File: config.mk
export PLATFORM = asap7
export DESIGN_NAME = spi_sclk_gen_flat
export DESIGN_NICKNAME = d
export VERILOG_FILES = /design/src/rtl/spi_sclk_gen_if.sv /design/src/rtl/spi_sclk_gen.sv /design/src/flat_wrapper.sv
export SDC_FILE = /design/constraint.sdc
export NUM_CORES = 1
export LEC_CHECK = 0
export BUFFER_PORTS_ARGS = -buffer_cell BUFx4_ASAP7_75t_R
export CORE_ASPECT_RATIO = 1.25
export CORE_UTILIZATION = 51
export CORNER = BC
export DETAILED_ROUTE_END_ITERATION = 16
export PLACE_DENSITY = 0.71
export SLEW_MARGIN = 20
export SYNTH_ARGS = -nofsm -noshare
export SYNTH_HDL_FRONTEND = slang
export SYNTH_SLANG_ARGS = --single-unit
File: constraint.sdc
# times in ps, capacitances in fF
create_clock -name i_clk -period 300 [get_ports i_clk]
set_input_delay 15 -clock i_clk [delete_from_list [all_inputs] [get_ports i_clk]]
set_output_delay 15 -clock i_clk [all_outputs]
set_load 1 [all_outputs]
File: src/rtl/spi_sclk_gen_if.sv
// Configuration, start and strobe signals of the SPI serial-clock generator.
// The i_abort_n member exists only when SPI_SCLK_ABORT_EN is defined.
interface spi_sclk_gen_if #(
  parameter int unsigned DIV_W = 8,
  parameter int unsigned CNT_W = 6
);
  logic             i_cfg_we;
  logic [DIV_W-1:0] i_half_div;
  logic [CNT_W-1:0] i_nbits;
  logic             i_cpol;
  logic             i_cpha;
  logic             i_start_n;
`ifdef SPI_SCLK_ABORT_EN
  logic             i_abort_n;
`endif
  logic             o_ready;
  logic             o_sclk;
  logic             o_shift;
  logic             o_sample;
  logic [CNT_W:0]   o_bit_count;
  logic             o_done;

  modport master (
    output i_cfg_we, i_half_div, i_nbits, i_cpol, i_cpha, i_start_n,
`ifdef SPI_SCLK_ABORT_EN
    output i_abort_n,
`endif
    input  o_ready, o_sclk, o_shift, o_sample, o_bit_count, o_done
  );

  modport slave (
    input  i_cfg_we, i_half_div, i_nbits, i_cpol, i_cpha, i_start_n,
`ifdef SPI_SCLK_ABORT_EN
    input  i_abort_n,
`endif
    output o_ready, o_sclk, o_shift, o_sample, o_bit_count, o_done
  );
endinterface

File: src/rtl/spi_sclk_gen.sv
// Programmable SPI SCLK burst generator with launch/sample strobes for all four modes.
// Optional mid-burst abort input enabled by defining SPI_SCLK_ABORT_EN.
module spi_sclk_gen #(
  parameter int unsigned DIV_W     = 8,
  parameter int unsigned CNT_W     = 6,
  parameter int unsigned RST_NBITS = 8
) (
  input logic           i_clk,
  input logic           i_rst_n,
  spi_sclk_gen_if.slave bus
);

  localparam int unsigned BC_W = CNT_W + 1;

  typedef enum logic [1:0] {S_IDLE, S_RUN, S_TRAIL} state_e;

  state_e           state_q, state_d;
  logic [DIV_W-1:0] half_div_q, half_div_d;
  logic [DIV_W-1:0] cnt_q, cnt_d;
  logic [CNT_W-1:0] nbits_q, nbits_d;
  logic             cpol_q, cpol_d;
  logic             cpha_q, cpha_d;
  logic             sclk_q, sclk_d;
  logic             done_q, done_d;
  logic [BC_W-1:0]  bit_count_q, bit_count_d;

  logic             shift_c, sample_c;
  logic             half_hit_c, leading_c, last_trail_c, start_c, abort_c;
  logic [BC_W-1:0]  n_total_c;

  // nbits of zero encodes a full 2^CNT_W burst
  assign n_total_c    = (nbits_q == '0) ? {1'b1, {CNT_W{1'b0}}} : {1'b0, nbits_q};
  assign half_hit_c   = (cnt_q == half_div_q);
  assign leading_c    = (sclk_q == cpol_q);
  assign last_trail_c = !leading_c && ((bit_count_q + BC_W'(1)) == n_total_c);
  // A held start is not honoured in the done cycle, leaving one idle cycle between bursts
  assign start_c      = !bus.i_cfg_we && !bus.i_start_n && !done_q;

`ifdef SPI_SCLK_ABORT_EN
  assign abort_c = (state_q != S_IDLE) && !bus.i_abort_n;
`else
  assign abort_c = 1'b0;
`endif

  // State and datapath registers
  always_ff @(posedge i_clk or negedge i_rst_n) begin
    if (!i_rst_n) begin
      state_q     <= S_IDLE;
      half_div_q  <= '0;
      cnt_q       <= '0;
      nbits_q     <= CNT_W'(RST_NBITS);
      cpol_q      <= 1'b0;
      cpha_q      <= 1'b0;
      sclk_q      <= 1'b0;
      done_q      <= 1'b0;
      bit_count_q <= '0;
    end else begin
      state_q     <= state_d;
      half_div_q  <= half_div_d;
      cnt_q       <= cnt_d;
      nbits_q     <= nbits_d;
      cpol_q      <= cpol_d;
      cpha_q      <= cpha_d;
      sclk_q      <= sclk_d;
      done_q      <= done_d;
      bit_count_q <= bit_count_d;
    end
  end

  // Next-state logic
  always_comb begin
    state_d = state_q;
    case (state_q)
      S_IDLE:  if (start_c) state_d = S_RUN;
      S_RUN:   if (half_hit_c && last_trail_c) state_d = S_TRAIL;
      S_TRAIL: if (half_hit_c) state_d = S_IDLE;
      default: state_d = S_IDLE;
    endcase
    if (abort_c) state_d = S_IDLE;
  end

  // Datapath next values and edge strobes
  always_comb begin
    half_div_d  = half_div_q;
    nbits_d     = nbits_q;
    cpol_d      = cpol_q;
    cpha_d      = cpha_q;
    cnt_d       = cnt_q;
    sclk_d      = sclk_q;
    bit_count_d = bit_count_q;
    done_d      = 1'b0;
    shift_c     = 1'b0;
    sample_c    = 1'b0;
    case (state_q)
      S_IDLE: begin
        sclk_d = cpol_q;
        if (bus.i_cfg_we) begin
          half_div_d = bus.i_half_div;
          nbits_d    = bus.i_nbits;
          cpol_d     = bus.i_cpol;
          cpha_d     = bus.i_cpha;
          sclk_d     = bus.i_cpol;
        end else if (start_c) begin
          cnt_d       = '0;
          bit_count_d = '0;
          shift_c     = !cpha_q;
        end
      end
      S_RUN: begin
        if (half_hit_c) begin
          cnt_d  = '0;
          sclk_d = !sclk_q;
          if (leading_c) begin
            shift_c  = cpha_q;
            sample_c = !cpha_q;
          end else begin
            bit_count_d = bit_count_q + BC_W'(1);
            sample_c    = cpha_q;
            shift_c     = !cpha_q && !last_trail_c;
          end
        end else begin
          cnt_d = cnt_q + DIV_W'(1);
        end
      end
      S_TRAIL: begin
        if (half_hit_c) begin
          cnt_d  = '0;
          done_d = 1'b1;
        end else begin
          cnt_d = cnt_q + DIV_W'(1);
        end
      end
      default: begin
        cnt_d = '0;
      end
    endcase
    // Abort keeps the partial bit count and reports completion next cycle
    if (abort_c) begin
      sclk_d      = cpol_q;
      cnt_d       = '0;
      bit_count_d = bit_count_q;
      done_d      = 1'b1;
      shift_c     = 1'b0;
      sample_c    = 1'b0;
    end
  end

  assign bus.o_ready     = (state_q == S_IDLE);
  assign bus.o_sclk      = sclk_q;
  assign bus.o_shift     = shift_c;
  assign bus.o_sample    = sample_c;
  assign bus.o_bit_count = bit_count_q;
  assign bus.o_done      = done_q;

endmodule

File: src/flat_wrapper.sv
// flat-port wrapper written by rule: the top's interface ports become plain ports
module spi_sclk_gen_flat 
#(
  parameter int unsigned DIV_W     = 8,
  parameter int unsigned CNT_W     = 6,
  parameter int unsigned RST_NBITS = 8
)
  (i_clk, i_rst_n, bus_i_cfg_we, bus_i_half_div, bus_i_nbits, bus_i_cpol, bus_i_cpha, bus_i_start_n, bus_o_ready, bus_o_sclk, bus_o_shift, bus_o_sample, bus_o_bit_count, bus_o_done);
  spi_sclk_gen_if #(.DIV_W(DIV_W), .CNT_W(CNT_W)) bus_i ();
  input logic i_clk;
  input logic i_rst_n;
  input wire logic [$bits(bus_i.i_cfg_we)-1:0] bus_i_cfg_we;
  input wire logic [$bits(bus_i.i_half_div)-1:0] bus_i_half_div;
  input wire logic [$bits(bus_i.i_nbits)-1:0] bus_i_nbits;
  input wire logic [$bits(bus_i.i_cpol)-1:0] bus_i_cpol;
  input wire logic [$bits(bus_i.i_cpha)-1:0] bus_i_cpha;
  input wire logic [$bits(bus_i.i_start_n)-1:0] bus_i_start_n;
  output wire logic [$bits(bus_i.o_ready)-1:0] bus_o_ready;
  output wire logic [$bits(bus_i.o_sclk)-1:0] bus_o_sclk;
  output wire logic [$bits(bus_i.o_shift)-1:0] bus_o_shift;
  output wire logic [$bits(bus_i.o_sample)-1:0] bus_o_sample;
  output wire logic [$bits(bus_i.o_bit_count)-1:0] bus_o_bit_count;
  output wire logic [$bits(bus_i.o_done)-1:0] bus_o_done;
  assign bus_i.i_cfg_we = bus_i_cfg_we;
  assign bus_i.i_half_div = bus_i_half_div;
  assign bus_i.i_nbits = bus_i_nbits;
  assign bus_i.i_cpol = bus_i_cpol;
  assign bus_i.i_cpha = bus_i_cpha;
  assign bus_i.i_start_n = bus_i_start_n;
  assign bus_o_ready = bus_i.o_ready;
  assign bus_o_sclk = bus_i.o_sclk;
  assign bus_o_shift = bus_i.o_shift;
  assign bus_o_sample = bus_i.o_sample;
  assign bus_o_bit_count = bus_i.o_bit_count;
  assign bus_o_done = bus_i.o_done;
  spi_sclk_gen #(.DIV_W(DIV_W), .CNT_W(CNT_W), .RST_NBITS(RST_NBITS)) u_core (.i_clk(i_clk), .i_rst_n(i_rst_n), .bus(bus_i));
endmodule
==> metrics, run 1 <==
dominant synthesized flop cell DFFASRHQNx1; clock-pin slew on the worst setup and hold paths 25 ps; ANT cells 0; final worst slack 9.908 ps; # nets final 309; r2r worst-path depth 6; Final ANT Viol Nets 0; leakage 20.66 nW; CP peak stage delay 57 ps; fmax 3.447 GHz; Synth Area per Inst 0.1496 um^2; crit-path max FO 5; Worst path depth 7; Initial Util 52.41%; Sum Neg Setup Slack 0 ps; root buffer cell BUFx2; initial drt markers 49; CTS Buf Count 5; cell count after synthesis 198; DR vias 2054; worst-path cell chain OR4x2, NOR2x1, NOR2x1, OA21x2, OR5x1, AO32x2, BUFx4; DP Wirelength 405.8 um; GP Congestion 0.5679; clock tree buffer depth 2; # port buffers 31; Setup Viol. Count Final 0; GR Util All Layers 7.623%; worst skew pair latency 38 ps; max-cap violation count 0; PD cells 20600 mW/mm^2; Crit Path Class reg2out; flop-to-flop setup slack 58 ps; first-pass GRT wire length 901 um; Die H 10.52 um; final wirelength 533 um; Die ar. 92.73 um^2; asr flop ratio synth 100.0%; fin crit share 96.70%; Syn-to-layout area delta 29.54%; Peak VDD IR 3380 uV; CTS Sinks 35; hold path depth 3; io pins 32; Rel. slew slack 66.67%; Slew @ Worst Pin 106.7 ps; num rows 31; unrepaired setup endpoints after global routing no; sequential share of the synthesized area 44.81%; vias per cell 5.835; FF+latch count, synth 35; wire per inst 1.514 um; Worst setup EP type output pin; vias in the first global route 2062; Slew Limit Fails 0; largest net degree at the start of global routing 27; Hold Crit Class in2reg; Crit path max-delay family simple AND/OR/NAND/NOR gates; Die Wd 8.815 um; crit path time final 290.1 ps; total grt overflow 0; DR pass1 iterations 3; outcome complete, no violations; critical path buffer and inverter count 1; CP startpoint kind flop; Setup Skew 3.493 ps; CTS H-tree lvls 2; Synth Warn # 1; residual DRC count 0; Hold Violations, Final 0; Post-Place Setup Slack 41.08 ps; CTS tree built; Core Area 56.50 um^2; data arrival time of the critical path 275 ps; WP data required 285 ps; Slowest-stage cell, CP DFFASRHQNx1; CP dominant cell by count NOR2x1; Mapped Area 29.61 um^2; layout cell share with drive strength beyond 1 37.59%; post-synth cell types 33
[layout by cell type, fill, tap and decap left out]
| master | count |
|---|---|
| AOI21x1 | 1 |
| BUFx8 | 1 |
| OR4x2 | 1 |
| AO32x1 | 2 |
| XOR2x2 | 5 |
| OR5x1 | 2 |
| NOR2x1 | 22 |
| INVx1 | 14 |
| OA21x2 | 10 |
| AO21x1 | 24 |
| AND5x2 | 1 |
| OAI22x1 | 2 |
| TIEHIx1 | 35 |
| AND3x1 | 11 |
| NAND3x1 | 1 |
| BUFx3 | 4 |
| AND5x1 | 1 |
| BUFx4 | 31 |
| AO32x2 | 1 |
| OAI21x1 | 3 |
| INVx3 | 1 |
| AND4x1 | 2 |
| XNOR2x1 | 1 |
| BUFx2 | 25 |
| AOI211x1 | 1 |
| AND2x2 | 4 |
| XNOR2x2 | 13 |
| NAND2x1 | 15 |
| AO22x1 | 2 |
| NOR3x1 | 1 |
| OA211x2 | 3 |
| BUFx12 | 1 |
| OR4x1 | 2 |
| OR2x2 | 5 |
| BUFx6f | 2 |
| OR3x1 | 4 |
| OR2x4 | 1 |
| DFFASRHQNx1 | 35 |
[cell type report]
cell class	instances	area [um^2]
Tie cell	35	1.531
Fill cell	317	18.14
Inverter	14	0.6124
Timing Repair Buffer	57	5.263
Sequential cell	35	13.27
Tap cell	62	1.808
Multi-Input combinational cell	141	15.03
Clock buffer	7	0.7727
Clock inverter	1	0.07290
[worst paths after layout]
path | to | startpoint
max | bus_o_shift | u_core.bus.o_bit_count[2]$_DFFE_PN0P_
min | u_core.half_div_q[6]$_DFFE_PN0P_ | bus_i_half_div[6]
max reg2reg | u_core.cnt_q[7]$_DFFE_PN0P_ | u_core.state_q[0]$_DFFE_PN0P_
min reg2reg | u_core.bus.o_bit_count[6]$_DFFE_PN0P_ | u_core.bus.o_bit_count[6]$_DFFE_PN0P_
max in group asynchronous | u_core.bus.o_bit_count[5]$_DFFE_PN0P_ | i_rst_n
min in group asynchronous | u_core.nbits_q[4]$_DFFE_PN0P_ | i_rst_n
[worst min-delay path: cells and delay by family]
family	cells	cell delay, ps
buffers and inverters	2	27
AO/OA/AOI/OAI	1	14
[registers in the layout, indices dropped and copies added (netlist names)]
signal,flops
u_core.bus.o_bit_count,7
u_core.state_q,2
u_core.bus.o_sclk,1
u_core.nbits_q,6
u_core.cpha_q,1
u_core.half_div_q,8
u_core.cpol_q,1
u_core.bus.o_done,1
u_core.cnt_q,8
[repair_timing]
action                                  4_1_cts  5_1_grt
hold buffers                                 20        0
setup buffers                                 2        2
endpoints found under the setup margin        1        1
resized for setup                             0        0
pin swaps                                     0        2
hold endpoints to repair                     51        0
[power by group]
group / switching, W / internal (W) / total [W]
Clock: 0.0000608 / 0.0000617 / 0.000123
Sequential: 0.0000696 / 0.000237 / 0.000307
Combinational: 0.000135 / 0.000226 / 0.000361
[synth_stat cells, drive strengths merged (2+ instances only)]
cell type	instances	area share, %
AND2	4	1.2
AND3	11	3.2
AND4	2	0.69
AND5	2	1.4
AO21	24	7.1
AO22	2	0.89
AO32	3	1.2
BUF	7	2.2
DFFASRHQN	35	45
INV	14	2.1
NAND2	15	4.4
NOR2	22	6.5
OA21	10	3.4
OA211	3	1.2
OAI21	3	1.2
OAI22	2	0.98
OR2	6	1.9
OR3	4	1.2
OR4	3	1.1
OR5	2	0.79
XNOR2	14	7.6
XOR2	5	2.7
[cell families after synthesis]
| group | synth area share [%] |
|---|---|
| simple gates | 23.44 |
| compound gates | 16.99 |
| flops | 44.81 |
| buf+inv | 4.284 |
| xor+xnor | 10.34 |
| other cells | 0.1477 |
[routing by layer]
metal | GRT usage (%) | part of all wire (%) | wire [um] | vias to the layer above
M6 | 0 | 0 | 0 | 0
M7 | 0 | 0 | 0 | -
M4 | 2.329 | 6.9 | 37 | 28
M5 | 2.209 | 2.8 | 15 | 0
M3 | 17.02 | 54 | 287 | 82
M1 | - | - | - | 819
M2 | 15.30 | 36 | 192 | 1125
[through the flow]
step                      hold slack (ps)  instances  total power (W)  instance area (um^2)  util, %
after floorplan                    -10.79        232        0.0006095                 31.10        -
after global placement              28.25        320        0.0006574                 35.65    63.10
after detailed placement            27.79        320        0.0006608                 35.65    63.10
after CTS                           2.780        350        0.0007906                 38.19    67.59
after global routing                1.688        352        0.0008143                 38.36    67.90
final                               3.472        352        0.0007901                 38.36    67.90
Note: power is estimated with default switching activity, not from simulation.
==> run 2, diff against run 1 <==
--- a/config.mk
+++ b/config.mk
@@ -10,6 +10,7 @@
 export CORE_UTILIZATION = 51
 export CORNER = BC
 export DETAILED_ROUTE_END_ITERATION = 16
+export MAX_ROUTING_LAYER = M5
 export PLACE_DENSITY = 0.71
 export SLEW_MARGIN = 20
 export SYNTH_ARGS = -nofsm -noshare
==> run 2 against run 1 <==
Via count is 1.7% higher; flip-flop and latch count stayed put; utilization is 0.28 points lower; total power is 1.3% lower; maximum frequency is 0.19% higher; clock power is 9.8% lower; non-clock buffer count stayed put; critical endpoint unchanged.
==> metrics, run 2 (synthesized netlist as in run 1, its figures left out) <==
outcome complete, no violations; Sum Neg Setup Slack 0 ps; DR vias 2089; data arrival time of the critical path 275 ps; Slew @ Worst Pin 106.8 ps; worst skew pair latency 38 ps; worst-path cell chain OR4x2, OA21x2, XNOR2x1, OR3x1, OR5x1, AO32x2, BUFx4; Peak VDD IR 4071 uV; GRT M3 Usage 16.68%; M4 Usage GRT 2.150%; CTS tree built; Hold Violations, Final 0; Layout fillers 317; Crit path max-delay family simple AND/OR/NAND/NOR gates; Syn-to-layout area delta 29.00%; wire per inst 1.537 um; critical path buffer and inverter count 1; Worst setup EP type output pin; GR Util All Layers 9.943%; Design Power 0.0007796 W; Core Area 56.50 um^2; DR pass1 iterations 3; num rows 31; DP Wirelength 407.4 um; largest net degree at the start of global routing 23; final wirelength 541 um; layout cell share with drive strength beyond 1 37.59%; CTS H-tree lvls 2; commonest cells after routing, fill and taps aside 35 x DFFASRHQNx1, 35 x TIEHIx1, 31 x BUFx4; initial drt markers 51; M4 WL 34 um; ANT cells 0; hold path endpoint u_core.nbits_q[1]$_DFFE_PN0P_; CTS Buf Count 5; Final ANT Viol Nets 0; Post-CTS Resized 0; unrepaired setup endpoints after global routing no; hold_sp bus_i_nbits[1]; Slew Limit Fails 0; Initial Util 52.41%; CTS Sinks 35; Crit Path Class reg2out; CP peak stage delay 52 ps; Slowest-stage cell, CP DFFASRHQNx1; Hold Crit Class in2reg; PD cells 20410 mW/mm^2; Rel. slew slack 66.62%; Setup Skew 3.698 ps; fin crit share 96.51%; global route hottest layer M3; # nets final 309; GP Congestion 0.6002; Die Wd 8.815 um; leakage 20.39 nW; hold path depth 3; # port buffers 31; residual DRC count 0; Die H 10.52 um; wl on M2 195 um; clock-pin slew on the worst setup and hold paths 23 ps; vias per cell 5.935; Die ar. 92.73 um^2; vias in the first global route 1994; crit-path max FO 5; max-cap violation count 0; Crit Reg-Reg Startpoint u_core.state_q[0]$_DFFE_PN0P_; fmax 3.454 GHz; total grt overflow 0; Setup Viol. Count Final 0; WP data required 285 ps; r2r worst-path depth 6; flop-to-flop setup slack 59 ps; clock tree buffer depth 2; CP startpoint kind flop; crit path time final 289.5 ps; io pins 32; root buffer cell BUFx2; WL M3 294 um; capture point of the worst reg-to-reg path u_core.cnt_q[7]$_DFFE_PN0P_; first-pass GRT wire length 899 um; GR Util M2 15.63%
==> run 2: how the worst max path moves through the flow <==
stage                                     startpoint           to  slack, ps  depth (start not counted)
2_1_floorplan  u_core.bus.o_bit_count[1]$_DFFE_PN0P_  bus_o_shift         73                          7
3_3_place_gp   u_core.bus.o_bit_count[1]$_DFFE_PN0P_  bus_o_shift         43                          7
3_5_place_dp   u_core.bus.o_bit_count[1]$_DFFE_PN0P_  bus_o_shift         41                          7
4_1_cts        u_core.bus.o_bit_count[2]$_DFFE_PN0P_  bus_o_shift          5                          7
5_1_grt        u_core.bus.o_bit_count[2]$_DFFE_PN0P_  bus_o_shift          4                          7
6_report       u_core.bus.o_bit_count[2]$_DFFE_PN0P_  bus_o_shift         10                          7
==> run 2: repair_timing <==
item,CTS,global route
cloned,0,0
endpoints found under the setup margin,1,1
hold endpoints to repair,50,1
hold buffers,19,1
setup buffers,3,1
==> run 2: per-layer routing <==
| layer | up-vias | part of all wire [%] |
|---|---|---|
| M1 | 818 | - |
| M2 | 1141 | 36 |
| M3 | 106 | 54 |
| M4 | 24 | 6.3 |
| M5 | 0 | 3.1 |
| M6 | 0 | 0 |
| M7 | - | 0 |
==> run 2: metrics by stage <==
step / cell area [um^2] / worst slack [ps] / std cells / hold slack [ps] / utilization, %
floorplan: 31.10 / 73.02 / 232 / -10.79 / -
global placement: 35.65 / 42.78 / 320 / 28.27 / 63.10
detailed placement: 35.65 / 41.45 / 320 / 27.91 / 63.10
CTS: 38.04 / 4.788 / 350 / 0.2259 / 67.33
global route: 38.20 / 4.172 / 352 / 1.474 / 67.61
finish: 38.20 / 10.47 / 352 / 4.223 / 67.61
==> run 2: area by class of cell <==
type | instances | area (um^2) | area share (%)
Multi-Input combinational cell | 141 | 15.03 | 39.35
Sequential cell | 35 | 13.27 | 34.73
Timing Repair Buffer | 57 | 5.205 | 13.63
Tap cell | 62 | 1.808 | 4.733
Tie cell | 35 | 1.531 | 4.008
Clock buffer | 8 | 0.7436 | 1.947
Inverter | 14 | 0.6124 | 1.603
==> run 2: report_power, final <==
group          switching, W  leakage [nW]  internal, W  total [W]
sequential        0.0000688          3.96     0.000237   0.000306
combinational      0.000136          15.9     0.000226   0.000363
clock             0.0000578         0.533    0.0000533   0.000111
==> run 2: worst min-delay path: cells and delay by family <==
kind	cells	cell delay (ps)
compound gates	1	14
buf+inv	2	27
==> run 3, diff against run 2 <==
--- a/config.mk
+++ b/config.mk
@@ -10,6 +10,7 @@
 export CORE_UTILIZATION = 51
 export CORNER = BC
 export DETAILED_ROUTE_END_ITERATION = 16
+export GPL_TIMING_DRIVEN = 0
 export MAX_ROUTING_LAYER = M5
 export PLACE_DENSITY = 0.71
 export SLEW_MARGIN = 20
==> run 3 against run 2 <==
Maximum frequency fell by 1.1%; wire length is 2.2% lower; via count shrank 1.2%; total power is 4.3% lower.
==> metrics, run 3 (synthesized netlist as in run 1, its figures left out) <==
outcome complete, no violations; Die Wd 8.815 um; data arrival time of the critical path 278 ps; Initial Util 52.41%; Setup Viol. Count Final 0; GR Util All Layers 9.915%; worst-path cell chain BUFx6f, OR4x2, OA21x2, XNOR2x1, OR3x1, OR5x1, AO32x2, BUFx4; CTS tree built; num rows 31; Die ar. 92.73 um^2; Final ANT Viol Nets 0; Slew Limit Fails 0; final worst slack 7.161 ps; Sum Neg Setup Slack 0 ps; layout cell share with drive strength beyond 1 37.50%; crit path time final 292.8 ps; root buffer cell BUFx2; Hold Violations, Final 0; Crit Path Class reg2out; DR vias 2064; initial drt markers 48; Setup Skew 2.924 ps; clock tree buffer depth 2; Multi-input gate area 15.09 um^2; Layout fillers 323; fin crit share 97.61%; DP Wirelength 400.9 um; Rel. slew slack 79.03%; CP peak stage delay 45 ps; clock-pin slew on the worst setup and hold paths 23 ps; WP data required 285 ps; Worst setup EP type output pin; fin util 67.20%; vias in the first global route 2045; # port buffers 31; DR pass1 iterations 3; Die H 10.52 um; Slew @ Worst Pin 67.11 ps; CP startpoint kind flop; CTS Buf Count 5; Post-Place Setup Slack 43.80 ps; PD cells 19640 mW/mm^2; GP Congestion 0.5738; crit-path max FO 7; register area 13.27 um^2; CTS Sinks 35; Syn-to-layout area delta 28.21%; worst skew pair latency 37 ps; residual DRC count 0; fmax 3.415 GHz; total grt overflow 0; first-pass GRT wire length 906 um; # nets final 309; max-cap violation count 0; largest net degree at the start of global routing 22; Peak VDD IR 3586 uV; CTS H-tree lvls 2; vias per cell 5.897; wire per inst 1.511 um; Slowest-stage cell, CP DFFASRHQNx1; leakage 20.19 nW; io pins 32; ANT cells 0; Core Area 56.50 um^2; commonest cells after routing, fill and taps aside 35 x DFFASRHQNx1, 35 x TIEHIx1, 31 x BUFx4; Hold Crit Class in2async; final wirelength 529 um
==> run 3: cell count changes in the layout (fill, tap and decap cells not counted), sizes merged <==
cell	previous run	this run
BUF	65	63
==> run 3: final cells by class <==
class / count / area share, %
multi-input cells: 141 / 39.75
flip-flops and latches: 35 / 34.95
repair buffers: 50 / 12.02
well taps: 62 / 4.762
tie cells: 35 / 4.032
plain buffers: 7 / 1.728
inverters: 14 / 1.613
clock buffers: 6 / 1.152
==> run 3: per-layer routing <==
metal,track usage [%],up-vias,routed length [um]
M7,-,-,0
M6,-,0,0
M5,2.439,0,19
M4,2.687,23,38
M3,16.85,86,282
M2,14.80,1139,189
M1,-,816,-
==> run 3: per-stage QoR <==
step | hold WS (ps) | instance area [um^2] | cells | power, W
after detailed placement | 28.30 | 36.07 | 325 | 0.0006636
after floorplan | -10.79 | 31.10 | 232 | 0.0006095
after CTS | 0.6530 | 37.82 | 349 | 0.0007473
after global routing | 0.2019 | 37.97 | 350 | 0.0007696
after global placement | 28.23 | 36.07 | 325 | 0.0006604
final | 1.783 | 37.97 | 350 | 0.0007457
==> run 3: path summary, 6_finish.rpt <==
check / slack [ps] / cells after the start / to / start
worst min register to register: 54 / 2 / u_core.cnt_q[4]$_DFFE_PN0P_ / u_core.cnt_q[4]$_DFFE_PN0P_
worst max-delay path: 7 / 8 / bus_o_shift / u_core.bus.o_bit_count[1]$_DFFE_PN0P_
worst max register to register: 64 / 8 / u_core.state_q[0]$_DFFE_PN0P_ / u_core.bus.o_bit_count[1]$_DFFE_PN0P_
min in group i_clk: 2 / 4 / u_core.half_div_q[4]$_DFFE_PN0P_ / bus_i_half_div[4]
worst min-delay path: 2 / 3 / u_core.bus.o_bit_count[2]$_DFFE_PN0P_ / i_rst_n
max in group asynchronous: 245 / 4 / u_core.bus.o_bit_count[1]$_DFFE_PN0P_ / i_rst_n
==> run 3: critical path: cells and delay by family (launching register included) <==
family,cells,cell delay [ps]
simple gates,3,94
compound gates,2,48
flops,1,45
buf+inv,2,37
xor+xnor,1,15
==> run 3: repair_timing <==
item                       in CTS  in global routing
hold buffers                   18                  0
gates resized for setup         0                  1
pin swaps                       1                  1
hold endpoints to repair       50                  0
setup endpoints to repair       1                  1
setup buffers                   0                  1
==> run 3: power breakdown <==
| part | switching (W) | total (W) | internal (W) | leakage [nW] |
|---|---|---|---|---|
| clock network | 0.0000543 | 0.0000812 | 0.0000269 | 0.261 |
| registers | 0.0000674 | 0.000304 | 0.000237 | 3.96 |
| logic | 0.000133 | 0.000360 | 0.000227 | 16.0 |
| total | 0.000255 | 0.000746 | 0.000490 | 20.2 |
